<file path="src/rtl/wb_trace_pkg.sv">
// Shared types, default sizes and status-word layout for the writeback trace buffer.
package wb_trace_pkg;

    localparam int DEF_DEPTH  = 16;
    localparam int DEF_DATA_W = 32;
    localparam int DEF_RD_W   = 5;
    localparam int DISP_W     = 32;

    // Status-word layout: {count[15:0], 3'b000, overflow, 7'b0, head_rd[4:0]}
    localparam int STAT_RD_LSB  = 0;
    localparam int STAT_OVF_BIT = 12;
    localparam int STAT_CNT_LSB = 16;
    localparam int STAT_CNT_W   = 16;

    typedef struct packed {
        logic [DEF_RD_W-1:0]   rd;
        logic [DEF_DATA_W-1:0] data;
    } trace_entry_t;

    // Assemble the status word shown when display_sel is 1.
    function automatic logic [DISP_W-1:0] status_word(
        input logic [STAT_CNT_W-1:0] cnt,
        input logic                  ovf,
        input logic [DEF_RD_W-1:0]   rd
    );
        logic [DISP_W-1:0] w;
        w                              = {DISP_W{1'b0}};
        w[STAT_CNT_LSB +: STAT_CNT_W]  = cnt;
        w[STAT_OVF_BIT]                = ovf;
        w[STAT_RD_LSB +: DEF_RD_W]     = rd;
        return w;
    endfunction

endpackage

</file>
<file path="src/rtl/step_sync_edge.sv">
// Push-button conditioning: two-flop synchronizer, rising-edge detect, and a
// registered single-cycle pulse. A button sampled high at edge N yields a
// pulse during the cycle after edge N+2, so the consumer acts on edge N+3.
module step_sync_edge (
    input  logic clk,
    input  logic reset,
    input  logic i_btn,
    output logic o_pulse
);

    logic r_sync1;
    logic r_sync2;
    logic r_prev;
    logic r_pulse;
    logic w_rise;

    assign w_rise  = r_sync2 & ~r_prev;
    assign o_pulse = r_pulse;

    // Synchronize the raw button, remember the previous level, register the edge pulse.
    always_ff @(posedge clk) begin
        if (reset) begin
            r_sync1 <= 1'b0;
            r_sync2 <= 1'b0;
            r_prev  <= 1'b0;
            r_pulse <= 1'b0;
        end else begin
            r_sync1 <= i_btn;
            r_sync2 <= r_sync1;
            r_prev  <= r_sync2;
            r_pulse <= w_rise;
        end
    end

endmodule

</file>
<file path="src/rtl/wb_trace_buffer.sv">
// Writeback trace buffer: records register writes (rd, data) into a FIFO that
// the user steps through with a push-button; drives the hex display value.
module wb_trace_buffer
    import wb_trace_pkg::*;
#(
    parameter int DEPTH  = DEF_DEPTH,
    parameter int DATA_W = DEF_DATA_W,
    parameter int RD_W   = DEF_RD_W,
    localparam int CNT_W = $clog2(DEPTH) + 1
) (
    input  logic              clk,
    input  logic              reset,
    input  logic              wb_reg_write,
    input  logic [RD_W-1:0]   wb_rd,
    input  logic [DATA_W-1:0] wb_data,
    input  logic              capture_en,
    input  logic              clear,
    input  logic              step_btn,
    input  logic              display_sel,
    output logic [31:0]       display_value,
    output logic [CNT_W-1:0]  count,
    output logic              empty,
    output logic              full,
    output logic              overflow
);

    localparam int PTR_W = $clog2(DEPTH);

    trace_entry_t     r_mem [0:DEPTH-1];
    logic [PTR_W-1:0] r_wr_ptr;
    logic [PTR_W-1:0] r_rd_ptr;
    logic [CNT_W-1:0] r_count;
    logic             r_overflow;

    logic             w_pop_req;
    logic             w_push_req;
    logic             w_pop;
    logic             w_push;
    logic             w_empty;
    logic             w_full;
    trace_entry_t     w_new_entry;
    trace_entry_t     w_head;
    logic [31:0]      w_display;

    step_sync_edge u_step (
        .clk     (clk),
        .reset   (reset),
        .i_btn   (step_btn),
        .o_pulse (w_pop_req)
    );

    assign w_empty     = (r_count == {CNT_W{1'b0}});
    assign w_full      = (r_count == CNT_W'(DEPTH));
    assign w_push_req  = wb_reg_write & capture_en & (wb_rd != {RD_W{1'b0}});
    assign w_pop       = w_pop_req & ~w_empty;
    // A pop in the same cycle frees a slot, so a full buffer can still accept.
    assign w_push      = w_push_req & (~w_full | w_pop);
    assign w_new_entry = '{rd: wb_rd, data: wb_data};
    assign w_head      = r_mem[r_rd_ptr];

    // Pointer, occupancy and sticky overflow update; clear outranks push/pop.
    always_ff @(posedge clk) begin
        if (reset) begin
            r_wr_ptr   <= {PTR_W{1'b0}};
            r_rd_ptr   <= {PTR_W{1'b0}};
            r_count    <= {CNT_W{1'b0}};
            r_overflow <= 1'b0;
        end else if (clear) begin
            r_wr_ptr   <= {PTR_W{1'b0}};
            r_rd_ptr   <= {PTR_W{1'b0}};
            r_count    <= {CNT_W{1'b0}};
            r_overflow <= 1'b0;
        end else begin
            if (w_push) begin
                r_wr_ptr <= r_wr_ptr + PTR_W'(1);
            end
            if (w_pop) begin
                r_rd_ptr <= r_rd_ptr + PTR_W'(1);
            end
            if (w_push && !w_pop) begin
                r_count <= r_count + CNT_W'(1);
            end else if (w_pop && !w_push) begin
                r_count <= r_count - CNT_W'(1);
            end
            if (w_push_req && !w_push) begin
                r_overflow <= 1'b1;
            end
        end
    end

    // Entry storage; contents are not reset, only the pointers qualify them.
    always_ff @(posedge clk) begin
        if (w_push && !clear && !reset) begin
            r_mem[r_wr_ptr] <= w_new_entry;
        end
    end

    // Display mux: head data or status word, with head fields forced to 0 when empty.
    always_comb begin
        w_display = 32'd0;
        if (display_sel) begin
            if (w_empty) begin
                w_display = status_word(STAT_CNT_W'(r_count), r_overflow, {DEF_RD_W{1'b0}});
            end else begin
                w_display = status_word(STAT_CNT_W'(r_count), r_overflow, w_head.rd);
            end
        end else begin
            if (w_empty) begin
                w_display = 32'd0;
            end else begin
                w_display = 32'(w_head.data);
            end
        end
    end

    assign display_value = w_display;
    assign count         = r_count;
    assign empty         = w_empty;
    assign full          = w_full;
    assign overflow      = r_overflow;

endmodule

</file>
<file path="config.mk">
export PLATFORM = asap7
export DESIGN_NAME = wb_trace_buffer
export DESIGN_NICKNAME = d
export VERILOG_FILES = /design/src/rtl/wb_trace_pkg.sv /design/src/rtl/step_sync_edge.sv /design/src/rtl/wb_trace_buffer.sv
export SDC_FILE = /design/constraint.sdc
export NUM_CORES = 1
export LEC_CHECK = 0
export BUFFER_PORTS_ARGS = -buffer_cell BUFx2_ASAP7_75t_R
export CAP_MARGIN = 20
export CORE_MARGIN = 1
export CORE_UTILIZATION = 40
export CORNER = BC
export CTS_CLUSTER_SIZE = 16
export DETAILED_ROUTE_END_ITERATION = 8
export GPL_ROUTABILITY_DRIVEN = 0
export SLEW_MARGIN = 20
export SYNTH_ARGS = -nofsm -noshare
export SYNTH_HDL_FRONTEND = slang
export SYNTH_HIERARCHICAL = 1
export SYNTH_MINIMUM_KEEP_SIZE = 0
export SYNTH_SLANG_ARGS = --single-unit
</file>
<file path="constraint.sdc">
# times in ps, capacitances in fF
create_clock -name clk -period 583 [get_ports clk]
set_input_delay 116.6 -clock clk [delete_from_list [all_inputs] [get_ports clk]]
set_output_delay 116.6 -clock clk [all_outputs]
set_load 1 [all_outputs]
</file>
==> flow_metrics.env, run 1 <==
export IMPL_status="finished, final reports clean"
export IMPL_critPathMaxStageDelay_ps=94
export IMPL_initial_core_util=0.402
export IMPL_finalCriticalPeriod_ps=524
export IMPL_cap_violations=0
export IMPL_cts_sinks=614
export IMPL_slowest_stage="NAND2x1"
export IMPL_hold_path_class="flip-flop to flip-flop"
export IMPL_post_route_period_util=0.898
export IMPL_grt_pass1_vias=24700
export IMPL_clock_path_buffers=3
export IMPL_antenna_cells=0
export IMPL_slew_viol_final=0
export IMPL_viasPerCell=8.33
export IMPL_cp_max_fo=39
export IMPL_slew_headroom=0.164
export IMPL_rows=120
export IMPL_leakage_nw=302
export IMPL_yosysTopAreaCell="DFFHQNx1"
export IMPL_fp_dieW_um=34.5
export IMPL_ys_types=36
export IMPL_io_pins=84
export IMPL_grt_max_degree=115
export IMPL_num_fill_cells=5224
export IMPL_synth_async_reset_ratio=0
export IMPL_synthTopCellsByArea="DFFHQNx1, AO21x1, NAND2x1, OA211x2, AOI21x1"
export IMPL_skew_ps=10.9
export IMPL_finalSetupTns_ps=0
export IMPL_finalWirelength_um=10300
export IMPL_holdWs_ps=33.2
export IMPL_path_clk_slew_ps=13
export IMPL_arrival_ps=407
export IMPL_syn_nets=3388
export IMPL_multi_input_area_um2=205
export IMPL_ant_nets=0
export IMPL_wl_m2_um=4510
export IMPL_tightest_slew_ps=267
export IMPL_cts_setup_buffers=0
export IMPL_startpoint_type="flip-flop"
export IMPL_core_um2=1050
export IMPL_wl_per_cell_um=2.94
export IMPL_power_density_nw_per_um2=7580
export IMPL_clk_insertion_delay_late_ps=78
export IMPL_cts_root_buf="BUFx8"
export IMPL_syn_avg_cell_area_um2=0.126
export IMPL_vdd_ir_drop_max_v=0.00383
export IMPL_rsz0062_at_grt="false"
export IMPL_cts_hold_buf=0
export IMPL_firstDrtPassIters=4
export IMPL_overflow=0
export IMPL_netlist_area_um2=423
export IMPL_syn_inst=3342
export IMPL_post_cts_resized=0
export IMPL_synth_ff_type="DFFHQNx1"
export IMPL_finalHoldViolCount=0
export IMPL_route_detailed_drc=0
export IMPL_syn_to_final_growth_pct=2.71
export IMPL_crit_chain="INVx2 > NAND2x1 > OA33x2 > AND3x1 > AO21x1 > BUFx2"
export IMPL_fp_dieArea_um2=1190
export IMPL_grtUsageTotal=0.101
export IMPL_synth_top_area_frac=0.424
export IMPL_tritoncts="built"
export IMPL_yosysWarnings=33
export IMPL_portBuffers=83
export IMPL_drtIter0Drc=724
export IMPL_worstPathRequired_ps=466
export IMPL_nNetsFinal=3248
export IMPL_hpwl_um=5560
export IMPL_endpoint_kind="output pin"
export IMPL_timing_worst_setup_path_type="flip-flop to output pin"
export IMPL_max_freq_mhz=1910
export IMPL_wl_m3_um=4820
export IMPL_layout_drive_gt1_share=0.235
export IMPL_h_tree_depth=2
export IMPL_ys_ff_latch=614
export IMPL_die_y_um=34.5
export IMPL_grt_pass1_wl_um=14900
export IMPL_regArea_um2=179
export IMPL_numCtsBuffers=44
export IMPL_synth_seq_area_share=0.424
export IMPL_wl_m4_um=816
export IMPL_num_vias=29300
export IMPL_setup_violations=0
metrics by stage:
| step | setup WS (ps) | instances | power (mW) | cell area, µm² | util |
|---|---|---|---|---|---|
| global route | 43.7 | 3515 | 3.36 | 434 | 0.413 |
| CTS | 60.8 | 3515 | 3.30 | 434 | 0.413 |
| finish | 59.3 | 3515 | 3.29 | 434 | 0.413 |
| detailed placement | 124 | 3457 | 2.03 | 419 | 0.398 |
| floorplan | 216 | 3342 | 1.99 | 423 | - |
| global placement | 130 | 3457 | 2.03 | 419 | 0.398 |
critical path: cells and delay by family, from the launching register on:
kind | cells | cell delay [ps]
buf+inv | 2 | 71
simple gates | 2 | 117
flops | 1 | 66
compound gates | 2 | 53
synthesized netlist by cell type, drive strengths merged (32+ instances only):
cell / instances
INV: 320
AO21: 473
OA21: 170
AND3: 63
BUF: 318
OA211: 298
NOR2: 193
AOI21: 222
NAND2: 438
DFFHQN: 614
OR3: 127
OA33: 32
flip-flops by register name, indices dropped and copies added, names as in the netlist, named ones only:
register and cells:
u_step/r_sync2 1, u_step/r_prev 1, r_rd_ptr 4, u_step/r_sync1 1
overflow 1, r_wr_ptr 4, count 5, u_step/o_pulse 1
r_mem 592
layer usage:
metal	share of wire	global-route usage	vias to the layer above
M5	0.017	0.0143	2
M7	0	0	-
M4	0.079	0.0152	121
M2	0.44	0.262	16700
M1	-	-	11000
M3	0.47	0.199	1494
M6	0	0	0
kinds of logic after synthesis:
family	after synthesis	share of synthesized area
AO/OA/AOI/OAI	1201	0.296
XOR/XNOR	7	0.00266
adder cells (fa/ha/maj)	2	0.000966
buffers and inverters	638	0.0925
flip-flops	614	0.424
AND/OR/NAND/NOR	880	0.185
power by group:
group          internal [mW]  switching [mW]  leakage (nW)
Sequential              1.67          0.0437          81.1
Clock                  0.711           0.600          14.9
Combinational          0.154           0.111           206
area by class of cell:
type                       instances  share of cell area
inverter                         320              0.0323
multi-input combinational       2090               0.473
tap                              301              0.0202
timing repair buffer             132              0.0262
clock buffer                      56              0.0341
sequential                       614               0.413
clock inverter                     2             0.00161
path summary, 6_finish.rpt:
kind | start | to | slack [ps] | cells past startpoint
setup / recovery | flip-flop | display_value[19] | 59 | 6
hold / removal | u_step/r_sync1 | u_step/r_sync2 | 33 | 1
setup reg to reg | r_wr_ptr[3] | r_mem[2][25] | 189 | 4
hold reg to reg | u_step/r_sync1 | u_step/r_sync2 | 33 | 1
placed cells by master (no fill, tap or decap), drive strengths merged:
master   instances
OA33            32
OA211          298
AND5             6
OA21           170
XOR2             2
XNOR2            5
AND4             3
AOI21          222
OR5              2
OR2              9
OAI21            2
NAND2          438
FA               2
AND2            27
DFFHQN         614
OR3            127
NOR2           193
AND3            63
AO31             1
INV            320
OR4             10
CKINVDC          2
AO32             2
AOI211           1
NAND3            2
BUF            188
AO21           473
Power figures use the tool's default switching activity.
==> run 2: changes to the inputs <==
CORE_UTILIZATION = 25   (was 40)
==> flow_metrics.env, run 2 (same netlist as run 1, synthesis figures left out) <==
export IMPL_tritoncts="built"
export IMPL_skew_ps=9.14
export IMPL_grt_pass1_vias=25200
export IMPL_crit_chain="BUFx6f > OA211x2 > OA33x2 > AND3x1 > OR2x2 > BUFx2"
export IMPL_setup_violations=0
export IMPL_cts_root_buf="BUFx8"
export IMPL_wl_m4_um=934
export IMPL_wl_per_cell_um=3.01
export IMPL_timing_worst_setup_path_type="flip-flop to output pin"
export IMPL_path_clk_slew_ps=12
export IMPL_critPathMaxStageDelay_ps=77
export IMPL_place_area_um2=422
export IMPL_grt_max_degree=85
export IMPL_antenna_cells=0
export IMPL_status="finished, final reports clean"
export IMPL_power_density_nw_per_um2=7550
export IMPL_dp_cells=3544
export IMPL_tightest_slew_ps=237
export IMPL_cts_hold_buf=0
export IMPL_nNetsFinal=3258
export IMPL_clock_path_buffers=3
export IMPL_finalWirelength_um=10800
export IMPL_slew_viol_final=0
export IMPL_finalSetupTns_ps=0
export IMPL_core_um2=1670
export IMPL_drtIter0Drc=764
export IMPL_fin_util=0.261
export IMPL_startpoint_type="flip-flop"
export IMPL_portBuffers=83
export IMPL_finalHoldViolCount=0
export IMPL_vdd_ir_drop_max_v=0.00274
export IMPL_post_cts_resized=0
export IMPL_hpwl_um=6160
export IMPL_largest_register_ffs=592
export IMPL_fp_dieArea_um2=1860
export IMPL_rsz0062_at_grt="false"
export IMPL_worstPathRequired_ps=466
export IMPL_total_power_mw=3.30
export IMPL_wl_m2_um=4690
export IMPL_route_detailed_drc=0
export IMPL_grtUsageTotal=0.0677
export IMPL_h_tree_depth=2
export IMPL_wl_m3_um=4980
export IMPL_arrival_ps=391
export IMPL_layout_drive_gt1_share=0.235
export IMPL_top_register="r_mem"
export IMPL_leakage_nw=303
export IMPL_syn_to_final_growth_pct=3.40
export IMPL_slew_headroom=0.260
export IMPL_viasPerCell=8.21
export IMPL_grt_pass1_wl_um=15600
export IMPL_fp_dieW_um=43.1
export IMPL_design_area_um2=437
export IMPL_max_freq_mhz=1970
export IMPL_io_pins=84
export IMPL_post_route_period_util=0.871
export IMPL_die_y_um=43.1
export IMPL_cts_setup_buffers=0
export IMPL_cts_sinks=614
export IMPL_endpoint_kind="output pin"
export IMPL_final_common_cell="DFFHQNx1"
export IMPL_num_vias=29600
export IMPL_cap_violations=0
export IMPL_firstDrtPassIters=4
export IMPL_mostFrequentLayoutCells="DFFHQNx1, AO21x1, NAND2x1, INVx1, OA211x2"
export IMPL_num_fill_cells=7120
export IMPL_numCtsBuffers=44
export IMPL_clk_insertion_delay_late_ps=79
export IMPL_initial_core_util=0.253
export IMPL_fin_cells=3601
export IMPL_ant_nets=0
export IMPL_slowest_stage="DFFHQNx3"
export IMPL_cp_max_fo=84
export IMPL_hold_path_class="flip-flop to flip-flop"
export IMPL_rows=151
export IMPL_finalCriticalPeriod_ps=508
export IMPL_overflow=0
## run 2: cell types whose count changed in the layout (fill, tap and decap cells not counted), sizes merged
cell,delta
CKINVDC,-1
BUF,+9
INV,+1
## run 2: power by group
part           leakage [nW]  internal [mW]  switching [mW]
combinational           207          0.154           0.114
sequential             81.0           1.67          0.0436
clock                  15.0          0.716           0.597
total                   303           2.54           0.755
## run 2: worst paths after layout
kind	start	end	slack, ps	cells past startpoint
setup / recovery	flip-flop	display_value[3]	75	6
hold / removal	u_step/r_sync1	u_step/r_sync2	33	1
setup reg to reg	count[2]	r_mem[11][15]	215	6
hold reg to reg	u_step/r_sync1	u_step/r_sync2	33	1
## run 2: per-stage QoR
stage	setup slack [ps]	hold WS [ps]
3_3_place_gp	120	33.0
2_1_floorplan	216	32.4
3_5_place_dp	118	33.3
6_report	75.2	33.2
5_1_grt	61.6	34.9
4_1_cts	76.4	33.0
## run 2: layer usage
layer	vias up	part of all wire	global-route usage
M1	11000	-	-
M2	16800	0.43	0.175
M3	1651	0.46	0.131
M4	134	0.086	0.0130
M5	0	0.021	0.0111
M6	0	0	0
M7	-	0	0
## run 2: final cells by class
cell class | instances | area [µm²] | area share
clock buffers | 55 | 14.8 | 0.0340
multi-input cells | 2090 | 205 | 0.470
inverters | 320 | 14.0 | 0.0321
repair buffers | 142 | 12.3 | 0.0281
well taps | 378 | 11.0 | 0.0252
flip-flops and latches | 614 | 179 | 0.410
clock inverters | 2 | 0.496 | 0.00113
## run 2: worst max-delay path: cells and delay by family (launching register included)
kind            cells  cell delay (ps)
simple gates        2               36
buf+inv             2               51
compound gates      2               83
flops               1               77
==> run 3: changes to the inputs <==
ABC_AREA = 1   (was default)
==> flow_metrics.env, run 3 <==
export IMPL_syn_inst=4068
export IMPL_ys_types=31
export IMPL_netlist_area_um2=528
export IMPL_syn_avg_cell_area_um2=0.130
export IMPL_synthXorXnorAreaFrac=0.00121
export IMPL_finalWirelength_um=11900
export IMPL_portBuffers=83
export IMPL_cap_violations=0
export IMPL_fp_dieW_um=48.0
export IMPL_wl_per_cell_um=2.78
export IMPL_finalHoldViolCount=0
export IMPL_synth_seq_area_share=0.339
export IMPL_dp_cells=4232
export IMPL_setup_violations=0
export IMPL_nNetsFinal=3903
export IMPL_post_cts_resized=0
export IMPL_num_fill_cells=8636
export IMPL_mostFrequentLayoutCells="NAND2x1, AO21x1, DFFHQNx1, NAND3x1, INVx1"
export IMPL_slew_headroom=0.204
export IMPL_skew_ps=8.27
export IMPL_synth_compound_area_frac=0.220
export IMPL_route_detailed_drc=0
export IMPL_layout_drive_gt1_share=0.0993
export IMPL_wl_m3_um=6010
export IMPL_overflow=0
export IMPL_slew_viol_final=0
export IMPL_largest_register_ffs=592
export IMPL_cp_max_fo=50
export IMPL_cts_hold_buf=0
export IMPL_synth_simple_area_share=0.346
export IMPL_io_pins=84
export IMPL_hold_path_class="flip-flop to flip-flop"
export IMPL_post_route_period_util=0.916
export IMPL_synth_adder_area_share=0.000773
export IMPL_wl_m2_um=4880
export IMPL_numCtsBuffers=44
export IMPL_max_freq_mhz=1870
export IMPL_vdd_ir_drop_max_v=0.00335
export IMPL_leakage_nw=372
export IMPL_synth_async_reset_ratio=0
export IMPL_ys_top_cells_by_count="NAND2x1, AO21x1, DFFHQNx1"
export IMPL_startpoint_type="flip-flop"
export IMPL_finalSetupTns_ps=0
export IMPL_rows=169
export IMPL_grt_pass1_wl_um=17800
export IMPL_rsz0062_at_grt="false"
export IMPL_endpoint_kind="output pin"
export IMPL_grtUsageTotal=0.0606
export IMPL_worstPathRequired_ps=466
export IMPL_path_clk_slew_ps=12
export IMPL_arrival_ps=417
export IMPL_power_density_nw_per_um2=6790
export IMPL_clock_path_buffers=3
export IMPL_yosysWarnings=33
export IMPL_core_um2=2090
export IMPL_grt_max_degree=112
export IMPL_yosysMostFrequentCell="NAND2x1"
export IMPL_cts_root_buf="BUFx16f"
export IMPL_firstDrtPassIters=6
export IMPL_synth_ff_type="DFFHQNx1"
export IMPL_setup_slack_ps=48.9
export IMPL_die_y_um=48.0
export IMPL_initial_core_util=0.252
export IMPL_ant_nets=0
export IMPL_clk_insertion_delay_late_ps=69
export IMPL_tightest_slew_ps=255
export IMPL_synth_top_area_frac=0.339
export IMPL_yosysTopAreaCell="DFFHQNx1"
export IMPL_timing_worst_setup_path_type="flip-flop to output pin"
export IMPL_drtIter0Drc=606
export IMPL_place_ws_ps=127
export IMPL_top_register="r_mem"
export IMPL_syn_to_final_growth_pct=2.26
export IMPL_viasPerCell=7.75
export IMPL_antenna_cells=0
export IMPL_h_tree_depth=2
export IMPL_cts_setup_buffers=0
export IMPL_final_common_cell="NAND2x1"
export IMPL_status="finished, final reports clean"
export IMPL_fin_cells=4290
export IMPL_syn_nets=4114
export IMPL_wl_m4_um=840
export IMPL_synth_comb_area_leader="simple AND/OR/NAND/NOR gates"
export IMPL_tritoncts="built"
export IMPL_fp_dieArea_um2=2300
export IMPL_num_vias=33300
export IMPL_finalCriticalPeriod_ps=534
export IMPL_grt_pass1_vias=30400
export IMPL_cts_sinks=614
export IMPL_ys_ff_latch=614
export IMPL_synthTopCellsByArea="DFFHQNx1, NAND3x1, NAND2x1, AO21x1, BUFx2"
export IMPL_hpwl_um=7260
[run 3: final timing paths]
path                            slack, ps            from                 to  cells past startpoint
worst max register to register        234     r_wr_ptr[3]       r_mem[5][32]                      6
worst min-delay path                   33  u_step/r_sync1     u_step/r_sync2                      1
worst min register to register         33  u_step/r_sync1     u_step/r_sync2                      1
worst max-delay path                   49       flip-flop  display_value[26]                      8
[run 3: per-layer routing]
metal / track usage / share of wire / vias up
M3: 0.129 / 0.50 / 1173
M6: 0 / 0.0010 / 0
M4: 0.0136 / 0.070 / 137
M2: 0.142 / 0.41 / 19000
M1: - / - / 13000
M7: 0 / 0 / -
M5: 0.00805 / 0.016 / 2
[run 3: per-stage QoR]
| stage | utilization | hold slack [ps] | power [mW] | area (µm²) |
|---|---|---|---|---|
| floorplan | - | 32.4 | 2.04 | 528 |
| global placement | 0.248 | 33.5 | 2.07 | 518 |
| detailed placement | 0.248 | 33.5 | 2.08 | 518 |
| CTS | 0.258 | 33.8 | 3.68 | 539 |
| global route | 0.258 | 34.8 | 3.75 | 540 |
| finish | 0.258 | 33.5 | 3.66 | 540 |
[run 3: kinds of logic after synthesis]
logic type	count (synthesis)
XOR/XNOR	4
AO/OA/AOI/OAI	1206
flip-flops	614
buffers and inverters	661
adder cells (fa/ha/maj)	2
AND/OR/NAND/NOR	1581
[run 3: area by class of cell]
type,count,area [µm²],area share
multi-input combinational,2793,300,0.556
sequential,614,179,0.332
clock buffer,53,19.7,0.0365
timing repair buffer,178,17.2,0.0319
tap,423,12.3,0.0228
inverter,226,9.99,0.0185
clock inverter,3,1.22,0.00227
[run 3: worst max-delay path, cell delays in order (launching register included)]
cell,delay (ps)
DFFHQNx3,74
INVx3,42
BUFx6f,53
AO21x1,23
AO21x1,18
AOI21x1,10
OAI21x1,10
AOI21x1,21
BUFx2,23
[run 3: power by group]
part           total, mW  switching, mW  leakage, nW  internal, mW
Sequential          1.71         0.0302         86.7          1.68
Clock               1.64          0.622         20.9          1.02
Combinational      0.313          0.183          265         0.129
